==> config.mk <==
export PLATFORM = asap7
export DESIGN_NAME = serial_alu
export DESIGN_NICKNAME = d
export VERILOG_FILES = /design/src/rtl/serial_alu.sv
export SDC_FILE = /design/constraint.sdc
export NUM_CORES = 1
export LEC_CHECK = 0
export ABC_AREA = 1
export BUFFER_PORTS_ARGS = -buffer_cell BUFx2_ASAP7_75t_R
export CORE_MARGIN = 1
export CORE_UTILIZATION = 65
export CORNER = WC
export DETAILED_ROUTE_END_ITERATION = 8
export GPL_TIMING_DRIVEN = 0
export PLACE_DENSITY_LB_ADDON = 0.3
export SYNTH_ARGS = -nofsm -noshare
export SYNTH_HDL_FRONTEND = slang
export SYNTH_SLANG_ARGS = --single-unit
export TNS_END_PERCENT = 1
==> constraint.sdc <==
# times in ps, capacitances in fF
create_clock -name clk -period 1690 [get_ports clk]
set_clock_uncertainty 15 [all_clocks]
set_input_delay 422.5 -clock clk [delete_from_list [all_inputs] [get_ports clk]]
set_output_delay 422.5 -clock clk [all_outputs]
set_load 1 [all_outputs]
==> src/rtl/serial_alu.sv <==
// rtl/serial_alu.sv - byte-serial 32-bit ALU that reads and writes a register file over four phases
module serial_alu (
   input  logic       clk,
   input  logic       rst,
   input  logic       start,
   input  logic [2:0] op,
   input  logic [7:0] rs1_dat,
   input  logic [7:0] rs2_dat,
   output logic [1:0] phase,
   output logic [7:0] rd_dat,
   output logic       rd_we,
   output logic       busy,
   output logic       done,
   output logic       eq,
   output logic       lt,
   output logic       ltu
);
   typedef enum logic [1:0] {IDLE, EXEC, WB} state_t;

   localparam logic [2:0] OP_ADD  = 3'd0;
   localparam logic [2:0] OP_SUB  = 3'd1;
   localparam logic [2:0] OP_AND  = 3'd2;
   localparam logic [2:0] OP_OR   = 3'd3;
   localparam logic [2:0] OP_XOR  = 3'd4;
   localparam logic [2:0] OP_SLT  = 3'd5;
   localparam logic [2:0] OP_SLTU = 3'd6;

   state_t      state, state_next;
   logic [2:0]  op_q;
   logic [31:0] buffer;
   logic        add_carry, cmp_carry, eq_acc;
   logic        pend_eq, pend_lt, pend_ltu;
   logic [8:0]  add_sum, cmp_sum;
   logic        fin_eq, fin_lt, fin_ltu;
   logic [7:0]  res_byte;

   // compare chain A + ~B + carry runs for every op so the flags are always valid
   assign add_sum = {1'b0, rs1_dat} + {1'b0, rs2_dat} + {8'h00, add_carry};
   assign cmp_sum = {1'b0, rs1_dat} + {1'b0, ~rs2_dat} + {8'h00, cmp_carry};
   assign fin_eq  = eq_acc & (rs1_dat == rs2_dat);
   assign fin_ltu = ~cmp_sum[8];
   assign fin_lt  = (rs1_dat[7] != rs2_dat[7]) ? rs1_dat[7] : fin_ltu;

   always_ff @(posedge clk) begin
      if (rst) state <= IDLE;
      else     state <= state_next;
   end

   always_comb begin
      state_next = state;
      busy       = 1'b0;
      rd_we      = 1'b0;
      rd_dat     = 8'h00;
      case (state)
         IDLE: if (start) state_next = EXEC;
         EXEC: begin
            busy = 1'b1;
            if (phase == 2'd3) state_next = WB;
         end
         WB: begin
            busy   = 1'b1;
            rd_we  = 1'b1;
            rd_dat = buffer[{phase, 3'b000} +: 8];
            if (phase == 2'd3) state_next = IDLE;
         end
         default: state_next = IDLE;
      endcase
   end

   always_comb begin
      res_byte = 8'h00;
      case (op_q)
         OP_ADD:  res_byte = add_sum[7:0];
         OP_SUB:  res_byte = cmp_sum[7:0];
         OP_AND:  res_byte = rs1_dat & rs2_dat;
         OP_OR:   res_byte = rs1_dat | rs2_dat;
         OP_XOR:  res_byte = rs1_dat ^ rs2_dat;
         OP_SLT:  res_byte = 8'h00;
         OP_SLTU: res_byte = 8'h00;
         default: res_byte = rs2_dat;
      endcase
   end

   always_ff @(posedge clk) begin
      if (rst) begin
         phase     <= 2'd0;
         op_q      <= 3'd0;
         buffer    <= 32'h0;
         add_carry <= 1'b0;
         cmp_carry <= 1'b0;
         eq_acc    <= 1'b0;
         pend_eq   <= 1'b0;
         pend_lt   <= 1'b0;
         pend_ltu  <= 1'b0;
         done      <= 1'b0;
         eq        <= 1'b0;
         lt        <= 1'b0;
         ltu       <= 1'b0;
      end else begin
         done <= 1'b0;
         case (state)
            IDLE: if (start) begin
               op_q      <= op;
               add_carry <= 1'b0;
               cmp_carry <= 1'b1;
               eq_acc    <= 1'b1;
               phase     <= 2'd0;
            end
            EXEC: begin
               buffer[{phase, 3'b000} +: 8] <= res_byte;
               add_carry <= add_sum[8];
               cmp_carry <= cmp_sum[8];
               eq_acc    <= fin_eq;
               phase     <= phase + 2'd1;
               if (phase == 2'd3) begin
                  pend_eq  <= fin_eq;
                  pend_lt  <= fin_lt;
                  pend_ltu <= fin_ltu;
                  // set-less-than results only exist once the top byte is compared
                  if (op_q == OP_SLT)  buffer[7:0] <= {7'b0, fin_lt};
                  if (op_q == OP_SLTU) buffer[7:0] <= {7'b0, fin_ltu};
               end
            end
            WB: begin
               phase <= phase + 2'd1;
               if (phase == 2'd3) begin
                  done <= 1'b1;
                  eq   <= pend_eq;
                  lt   <= pend_lt;
                  ltu  <= pend_ltu;
               end
            end
            default: phase <= 2'd0;
         endcase
      end
   end
endmodule

==> Word level (Yosys, flattened, before mapping) <==
Cells that the tools add are included.
{ "totals": {"reg_bits": 49, "latchBits": 0, "ram_bits": 0, "mem_bits_ro": 0, "word_cells": 76, "n_memories": 0} }
{ "classes": {"addsub": 6, "multipliers": 0, "div_mod_pow": 0, "order_cmp": 0, "eq_ne": 14, "shift": 3, "muxes": 21, "n_bitwise": 7, "reduce_logical": 11} }
{ "ops": {"columns": ["operator", "count"], "rows": [
  ["$pmux W8 S6", 1],
  ["$bwmux W32", 1],
  ["$mux W8", 4],
  ["$shift A8 B7 Y32 const A", 1],
  ["$shiftx A32 B6 Y8", 1],
  ["$shiftx A8 B7 Y32", 1],
  ["$add A8 B8 Y9", 2],
  ["$add A9 B1 Y9", 2],
  ["$eq A3 B3 Y1 const B", 3],
  ["$and A8 B8 Y8", 1],
  ["$eq A8 B8 Y1", 1],
  ["$mux W2", 4],
  ["$not A8 Y8", 1],
  ["$or A8 B8 Y8", 1],
  ["$reduce_and A2 Y1", 4],
  ["$xor A8 B8 Y8", 1],
  ["$neg A5 Y7", 1],
  ["$eq A3 B2 Y1 const B", 2],
  ["$mux W1", 6],
  ["$ne A2 B2 Y1 const B", 3],
  ["$pmux W1 S2", 3],
  ["$pmux W2 S3", 1],
  ["$reduce_or A2 Y1", 3],
  ["$eq A2 B2 Y1 const B", 2],
  ["11 further kinds", 12]
]} }

==> Longest topological paths before layout <==
Gate-level depths: netlist of the first run.
{ "depth": {"ltp_word": 9, "ltp_mapped": 14, "ltp_nobuf": 14} }

==> Least setup slack after synthesis of the first run <==
Ideal clock, no wire load.
{ "synth_path": {"kind": "input to register", "start": "in rs1_dat[0]", "end": "reg buffer[15]", "setup_time_ps": 10.6, "arrival_time_ps": 825.8, "required_ps": 1664.4, "path_slack_ps": 838.6, "path_stages": 12, "n_path_buf": 0, "cell_sequence": "INVx1 FAx1 MAJx2 AOI21x1 OAI21x1 NAND2x1 AO22x1 FAx1 AOI22x1 OAI21x1 NOR2x1 AOI21x1"} }
{ "synth_via": {"elab_chain_cells": 5, "word_cells_on_any_way": 10} }
{ "synth_rtl": {"columns": ["item", "line_no", "rtl"], "rows": [
  ["start: declaration", "7", "input logic [7:0] rs1_dat,"],
  ["$add A8 B8 Y9 (on tied branches)", "38, 39", null],
  ["$add A9 B1 Y9 (on tied branches)", "38, 39", null],
  ["$pmux W8 S6 *", "72", "case (op_q)"],
  ["$shiftx A8 B7 Y32 *", "110", "buffer[{phase, 3'b000} +: 8] <= res_byte;"],
  ["$bwmux W32 *", "110", null],
  ["end signal: indexed assignment", "110", null],
  ["end: declaration", "30", "logic [31:0] buffer;"]
]} }
Every way passes the cells marked *; elsewhere a longest branch is shown, timed or not.
A chain may end at the register's enable or synchronous reset.

==> Final worst setup path of the first run <==
{ "layout_path": {"start": "in rs1_dat[0]", "end": "reg buffer[31]"} }
Same word-level chain as after synthesis.

==> results of run 1 <==
==> worst max-delay path by stage <==
| stage | to | depth (start not counted) |
|---|---|---|
| global placement | buffer[23]$_SDFFE_PP0P_ | 13 |
| floorplan | buffer[15]$_SDFFE_PP0P_ | 12 |
| detailed placement | buffer[23]$_SDFFE_PP0P_ | 13 |
| finish | buffer[31]$_SDFFE_PP0P_ | 13 |
| CTS | buffer[23]$_SDFFE_PP0P_ | 13 |
| global route | buffer[31]$_SDFFE_PP0P_ | 13 |
==> metrics by stage <==
stage          utilization  cells
2_1_floorplan            -    479
3_3_place_gp         0.728    579
3_5_place_dp         0.728    579
4_1_cts              0.735    585
5_1_grt              0.735    585
6_report             0.735    585
==> worst reg2reg max path, delay by kind of cell, from the launching register on <==
kind / cells / stage delay, ps
AOI/OAI and AO/OA: 6 / 198
and+or+nand+nor: 2 / 57
DFF: 1 / 104
adders and majority gates: 3 / 201
==> cells by family after synthesis <==
logic type	after synthesis
AOI/OAI and AO/OA	185
xor gates and xnor gates	8
adders and majority gates	7
buffers and inverters	110
DFF	49
and+or+nand+nor	120
==> layout make-up <==
class | instances | area [um2] | area share
clock buffer | 6 | 0.569 | 0.00951
sequential | 49 | 14.3 | 0.239
timing repair buffer | 34 | 2.48 | 0.0415
buffer | 20 | 2.01 | 0.0337
tap | 66 | 1.92 | 0.0322
multi-input combinational | 320 | 34.5 | 0.577
inverter | 90 | 3.99 | 0.0668
==> synthesized netlist by cell type, types with 3 or more instances <==
library cell / n
INVx1: 86
AOI21x1: 49
DFFHQNx1: 49
NAND2x1: 39
AO21x1: 37
OA21x2: 37
NOR2x1: 27
OAI21x1: 27
AND2x2: 26
AO22x1: 18
BUFx2: 10
AND3x1: 9
AOI22x1: 7
XOR2x2: 6
FAx1: 5
BUFx6f: 4
INVx2: 4
OA211x2: 4
OR3x1: 4
AOI211x1: 3
NAND3x1: 3
NOR2x2: 3
==> layout by cell type (no fill, tap or decap), drive strengths merged, types with 11 or more instances in the layout <==
master / instances
BUF: 60
NAND2: 40
INV: 90
AND2: 29
OA21: 37
AOI21: 49
AND3: 11
AO21: 37
AO22: 18
DFFHQN: 49
OAI21: 27
NOR2: 30
==> report_power, final <==
part	internal (uW)	switching (uW)
combinational	9.43	14.3
sequential	28.6	0.746
clock	4.34	7.89
==> registers in the layout (all words and copies together), names as in the netlist <==
name	flops
add_carry	1
buffer	32
cmp_carry	1
done	1
eq	1
eq_acc	1
lt	1
ltu	1
op_q	3
pend_eq	1
pend_lt	1
pend_ltu	1
phase	2
state	2
==> per-layer routing <==
| metal | vias to the layer above | global-route usage | wire (um) |
|---|---|---|---|
| M6 | 0 | 0 | 0 |
| M4 | 22 | 0.0195 | 88 |
| M2 | 2116 | 0.221 | 358 |
| M5 | 0 | 0.0223 | 19 |
| M3 | 202 | 0.226 | 520 |
| M1 | 1640 | - | - |
| M7 | - | 0 | 0 |
==> metrics, run 1 <==
Worst R2R Path Depth 11; clk sinks 49; Worst-path clk slew 63 ps; Post-CTS Setup Inserts 0; CP endpoint kind flop; Worst path slowest cell FAx1; max incr delay on CP 91 ps; Via-to-Cell Ratio 6.80; Ant. Diodes 0; critical path peak fanout 5; top area cells in the synthesized netlist DFFHQNx1 26%, AOI21x1 10%, OA21x2 6.9%, INVx1 6.9%, NAND2x1 6.2%; area leader, netlist DFFHQNx1; post-route antenna net violation count 0; Peak supply drop 0.000354 V; Synthesis Warnings 1; WHS 70.5 ps; RePlAce Congestion 0.572; launching point of the worst reg2reg path cmp_carry$_SDFFE_PP0P_; worst rel slew slack 0.569; Hold EP pend_lt$_SDFFE_PP0P_; fmax 1150 MHz; DR WL/cell 1.69 um; total I/O pin count 38; Setup TNS Final 0 ps; GRT Util Overall 0.102; XOR/XNOR Fraction of Synth Area 0.0234; Total Wirelength 987 um; syn_nets 506; Total Power 66.0 uW; Crit path buffers/inverters 2; Skew-Pair Late Insertion Delay 83 ps; share of cells above drive strength 1 0.295; post-synthesis compound-gate area fraction 0.378; PD cells 1100 mW/mm2; R2R setup slack 1117 ps; Vert. Die Dim 11.2 um; worst min-delay path class reg -> reg; Max Cap Violations 0; delay-heaviest family, CP compound AO/OA/AOI/OAI gates; area share of the largest cell type after synthesis 0.261; hpwl dp 839 um; largest family of logic cells by synthesized area compound AO/OA/AOI/OAI gates; Main synth FF type DFFHQNx1; CTS Hold Bufs 0; largest net degree at the start of global routing 14; setup violators final 0; First-pass DRT Iterations 4; final hold vios 0; die width 11.2 um; post-route cell area 59.8 um2; row count 33; Data required, critical path 1757 ps; CTS tree done; Max clock buf depth 2; hold_sp pend_lt$_SDFFE_PP0P_; total CTS buffers 5; Worst-Margin Slew 138 ps; RSZ-0062 raised after global routing false; IO Port Bufs 34; CP Launch Type input pin; synthesized-area fraction occupied by adder cells 0.0234; Final period util 0.514; DR vias 3980; Cell Area, Placed 59.2 um2; post-synthesis cell count 479; Mapped Area 54.8 um2; ys async rst share 0; gr ovfl total 0; CORE AREA 81.3 um2; syn avg cell area 0.114 um2; crit path cell chain BUFx2 -> INVx1 -> FAx1 -> MAJx2 -> AOI21x1 -> OAI21x1 -> NAND2x1 -> AO22x1 -> FAx1 -> AOI22x1 -> OAI21x1 -> NOR2x1 -> AOI21x1; setup ws final 821 ps; simple-gate share of the synthesized area 0.205; Setup WS pre-CTS 727 ps; PostCTS Resize Cnt 0; root buf cell BUFx2; Pleak 0.725 uW; nets 547; critical path class in -> reg; crit path DAT 936 ps; Slew Limit Fails 0; initial DRC count 89; Post-route DRC 0; vias in the first global route 3808; Area growth, synth to finish 9.07%; die area 125 um2; outcome complete, no violations; crit path from rs1_dat[0]; reg2reg end buffer[31]$_SDFFE_PP0P_; Fillers 415; Starting Density 0.674; flops & latches, synth 49; H-Tree Depth 2; Synth cell types 37; register area share after synthesis 0.261; crit path time final 869 ps; first-pass GRT wire length 1680 um; hold depth 1
Power figures use the tool's default switching activity.
==> run 2: changes to the inputs <==
Settings changed: CORE_UTILIZATION 65 to 60.
Clock period 1690 ps to 900 ps, I/O delays scaled along.
==> run 2 against run 1 <==
Count of clock-buffer cells in the layout is the same. Largest power group unchanged. Non-clock buffer count is the same. Sequential share of layout area shrank 0.076 points. Highest routed layer unchanged.
==> metrics, run 2 (synthesis results as in run 1) <==
outcome complete, no violations; Worst R2R Path Depth 11 (unchanged); delay-heaviest family, CP compound AO/OA/AOI/OAI gates; crit path cell chain BUFx2 -> INVx1 -> FAx1 -> MAJx2 -> AOI21x1 -> OAI21x1 -> NAND2x1 -> AO22x1 -> FAx1 -> AOI22x1 -> OAI21x1 -> NOR2x1 -> AOI21x1; clk sinks 49 (unchanged); Ant. Diodes 0 (unchanged); crit path DAT 738 ps (-198 ps); Cell Area, Placed 59.3 um2 (+0.20%); CP Launch Type input pin; Crit path buffers/inverters 2 (unchanged); Storage cell area 14.3 um2 (unchanged); Slew Limit Fails 0 (unchanged); PD cells 2080 mW/mm2 (+88%); DR vias 3937 (-1.1%); Max Cap Violations 0 (unchanged); critical path class in -> reg; GRT Util Overall 0.0937 (-0.00814); CTS Hold Bufs 0 (unchanged); H-Tree Depth 2 (unchanged); CORE AREA 89.8 um2 (+10%); Via-to-Cell Ratio 6.67 (-1.9%); Post-CTS Setup Inserts 0 (unchanged); Post-route DRC 0 (unchanged); total I/O pin count 38 (unchanged); row count 35 (+6.1%); PostCTS Resize Cnt 0 (unchanged); Total Wirelength 985 um (-0.20%); nets 547 (unchanged); Setup TNS Final 0 ps (unchanged); post-route cell area 60.0 um2 (+0.32%); hold depth 1 (unchanged); largest net degree at the start of global routing 15 (+1); max reg flops 32 (unchanged); biggest regs buffer: 32 flops, op_q: 3 flops; footprint of the multi-input gates 34.5 um2 (unchanged); Data required, critical path 965 ps (-792 ps); CTS tree done; die area 134 um2 (+6.8%); hpwl dp 838 um (-0.17%); RePlAce Congestion 0.562 (-1.8%); worst min-delay path class reg -> reg; Final period util 0.748; total CTS buffers 5 (unchanged); Fillers 501 (+21%); root buf cell BUFx2; Util after Layout 0.668 (-0.0675); max incr delay on CP 86 ps (-6 ps); Starting Density 0.610 (-0.0638); Vert. Die Dim 11.6 um (+3.4%); gr ovfl total 0 (unchanged); initial DRC count 36 (-60%); WHS 69.2 ps (-1.30 ps); post-route antenna net violation count 0 (unchanged); CP endpoint kind flop; number of cells on the critical path 13 (unchanged); Skew-Pair Late Insertion Delay 85 ps (about the same); final hold vios 0 (unchanged); most frequent cells in the layout 86 x INVx1, 49 x AOI21x1, 49 x BUFx2, 49 x DFFHQNx1, 39 x NAND2x1; share of cells above drive strength 1 0.296 (+0.00136); worst rel slew slack 0.577 (+0.00777); fmax 1490 MHz; DR WL/cell 1.67 um (-1.0%); Top reg by flops buffer; vias in the first global route 3717 (-2.4%); critical path peak fanout 5 (unchanged); RSZ-0062 raised after global routing false; Worst path slowest cell FAx1; Max clock buf depth 2 (unchanged); setup violators final 0 (unchanged); Area growth, synth to finish 9.42%; first-pass GRT wire length 1690 um (+0.66%); IO Port Bufs 34 (unchanged); Pleak 0.727 uW (+0.15%); most common cell after layout, fill and taps aside INVx1; Worst-path clk slew 69 ps (+6 ps); die width 11.6 um (+3.4%); Peak supply drop 0.000877 V (+150%); First-pass DRT Iterations 3 (-1); crit path time final 673 ps; Worst-Margin Slew 135 ps (-2.49 ps)
run 2: changes by cell type in the layout (fill, tap and decap cells not counted), sizes merged:
cell,change
INV,+1
run 2: cell type report:
cell class                      count  area share
Clock buffer                        6     0.00948
Sequential cell                    49       0.238
Inverter                           90      0.0666
Timing Repair Buffer               34      0.0413
Clock inverter                      1     0.00122
Tap cell                           70      0.0340
Multi-Input combinational cell    320       0.575
Buffer                             20      0.0336
run 2: where the power goes:
part	switching (uW)	internal, uW	total (uW)	leakage [uW]
registers	1.43	53.6	55.2	0.127
clock network	15.5	8.55	24.1	0.0100
logic	27.0	17.7	45.3	0.590
total	43.9	79.9	125	0.727
run 2: per-stage QoR:
stage	std cells	total power [uW]	worst slack [ps]
2_1_floorplan	479	95.4	246
5_1_grt	590	129	195
6_report	590	125	227
4_1_cts	590	125	227
3_5_place_dp	583	102	136
3_3_place_gp	583	102	145
run 2: path summary, 6_finish.rpt:
check	start	end	slack, ps
hold / removal	pend_lt$_SDFFE_PP0P_	pend_lt$_SDFFE_PP0P_	69
setup reg to reg	cmp_carry$_SDFFE_PP0P_	buffer[15]$_SDFFE_PP0P_	321
setup / recovery	rs1_dat[0]	buffer[15]$_SDFFE_PP0P_	227
hold reg to reg	pend_lt$_SDFFE_PP0P_	pend_lt$_SDFFE_PP0P_	69
run 2: layer usage:
layer  wire, um  track usage  up-vias
M7            0            0        -
M6            0            0        0
M5           17       0.0175        0
M4           78       0.0184       22
M3          519        0.206      168
M2          370        0.209     2106
M1            -            -     1641
==> run 3: changes to the inputs <==
Settings changed: CORE_UTILIZATION 60 to 55.
Clock period 900 ps to 570 ps, I/O delays scaled along.
==> run 3 against run 2 <==
The run now ends with setup timing unresolved. Combinational power grew 60%. Critical path type unchanged. Largest power group unchanged. Worst setup slack lost 230 ps. Critical path depth is the same.
==> metrics, run 3 (synthesis results as in run 1) <==
outcome finished, violations left; failing checks setup timing; Max clock buf depth 2 (unchanged); Skew-Pair Late Insertion Delay 89 ps (+4 ps); fmax 1740 MHz; DR WL/cell 1.68 um (+0.70%); H-Tree Depth 2 (unchanged); die width 12.0 um (+3.7%); biggest regs buffer: 32 flops, op_q: 3 flops; Vert. Die Dim 12.0 um (+3.7%); crit path time final 576 ps; nets 553 (+1.1%); total CTS buffers 5 (unchanged); Worst-Margin Slew 138 ps (+2.69 ps); setup ws final -6.07 ps (-233 ps); most frequent cells in the layout 86 x INVx1, 53 x BUFx2, 49 x AOI21x1, 49 x DFFHQNx1, 39 x NAND2x1; Cell Area, Placed 59.4 um2 (about the same); Total Wirelength 1010 um (+2.2%); Ant. Diodes 0 (unchanged); Post-route DRC 0 (unchanged); post-route cell area 60.8 um2 (+1.3%); CORE AREA 96.6 um2 (+7.5%); most common cell after layout, fill and taps aside INVx1; final hold vios 0 (unchanged); WHS 61.1 ps (-8.15 ps); Area growth, synth to finish 10.9%; PD cells 3320 mW/mm2 (+60%); critical path class in -> reg; CP Launch Type input pin; Max Cap Violations 0 (unchanged); largest net degree at the start of global routing 16 (+1); hold_sp op[2]; worst rel slew slack 0.569 (-0.00840); launching point of the worst reg2reg path cmp_carry$_SDFFE_PP0P_; Total Power 202 uW (+62%); vias in the first global route 3776 (+1.6%); row count 36 (+2.9%); First-pass DRT Iterations 3 (unchanged); setup violators final 3 (+3); clk sinks 49 (unchanged); IO Port Bufs 34 (unchanged); DR vias 4018 (+2.1%); CTS tree done; Starting Density 0.567 (-0.0427); max reg flops 32 (unchanged); gr ovfl total 0 (unchanged); CP endpoint kind flop; total I/O pin count 38 (unchanged); root buf cell BUFx2; Final period util 1.01; Setup TNS Final -17.2 ps (-17.2 ps); Via-to-Cell Ratio 6.71 (+0.52%); post-route antenna net violation count 0 (unchanged); share of cells above drive strength 1 0.311 (+0.0150); initial DRC count 72 (+100%); Peak supply drop 0.00152 V (+73%); GRT Util Overall 0.0880 (-0.00568); Pleak 0.741 uW (+1.9%); worst min-delay path class in -> reg; first-pass GRT wire length 1700 um (+0.71%); die area 144 um2 (+7.5%); Slew Limit Fails 0 (unchanged); Fillers 562 (+12%); critical path peak fanout 5 (unchanged); Worst-path clk slew 72 ps (+4 ps); Top reg by flops buffer; hpwl dp 850 um (+1.4%); crit path DAT 646 ps (-92 ps); RSZ-0062 raised after global routing true; Data required, critical path 640 ps (-325 ps); crit path from rs1_dat[0]; RePlAce Congestion 0.549 (-2.3%)
==> run 3: cell types whose count changed in the layout (fill, tap and decap cells not counted) <==
cell    before  now
NOR2x2       3    5
AO22x1      18   17
NOR2x1      27   25
BUFx4f       1    2
BUFx3        2    4
INVx3        1    0
INVx5        0    1
BUFx2       49   53
AO22x2       0    1
==> run 3: where the power goes <==
group          leakage [uW]  internal, uW  switching (uW)
clock                0.0126          16.4            25.9
combinational         0.601          28.9            43.1
sequential            0.127          84.7            2.20
==> run 3: final timing paths <==
kind	depth (start not counted)	slack, ps	to
max	13	-6	buffer[23]$_SDFFE_PP0P_
min	2	61	op_q[2]$_SDFFE_PP0P_
max reg2reg	11	0.5	buffer[23]$_SDFFE_PP0P_
min reg2reg	1	67	pend_lt$_SDFFE_PP0P_
==> run 3: layer usage <==
layer | routed length, um | vias to the layer above | GRT usage
M7 | 0 | - | 0
M6 | 0 | 0 | 0
M5 | 20 | 0 | 0.0202
M4 | 67 | 20 | 0.0149
M3 | 530 | 171 | 0.190
M2 | 389 | 2173 | 0.198
M1 | - | 1654 | -
==> run 3: layout make-up <==
cell class	count	area, um2	share of cell area
Sequential cell	49	14.3	0.235
Clock buffer	7	0.685	0.0113
Multi-Input combinational cell	320	34.6	0.570
Buffer	20	2.01	0.0331
Tap cell	72	2.10	0.0346
Inverter	90	3.99	0.0658
Timing Repair Buffer	40	2.95	0.0485
Clock inverter	1	0.102	0.00168
==> run 3: through the flow <==
stage / worst slack [ps] / instances / util
2_1_floorplan: -0.335 / 479 / -
6_report: -6.07 / 599 / 0.629
4_1_cts: -4.21 / 599 / 0.628
3_5_place_dp: -118 / 585 / 0.615
5_1_grt: -29.1 / 599 / 0.629
3_3_place_gp: -105 / 585 / 0.615
==> run 3: worst max-delay path, stage by stage <==
cell,delay [ps]
BUFx2,37
INVx1,27
FAx1,46
MAJx2,52
AOI21x1,24
OAI21x1,32
NAND2x1,17
AO22x2,47
FAx1,93
AOI22x1,36
OAI21x1,30
NOR2x1,39
AOI21x1,21
==> run 3: repair_timing <==
action | CTS | global route
setup buffers | 6 | 0
gates resized for setup | 2 | 1
hold buffers | 0 | 0
setup endpoints to repair | 12 | 12
pin swaps | 5 | 2
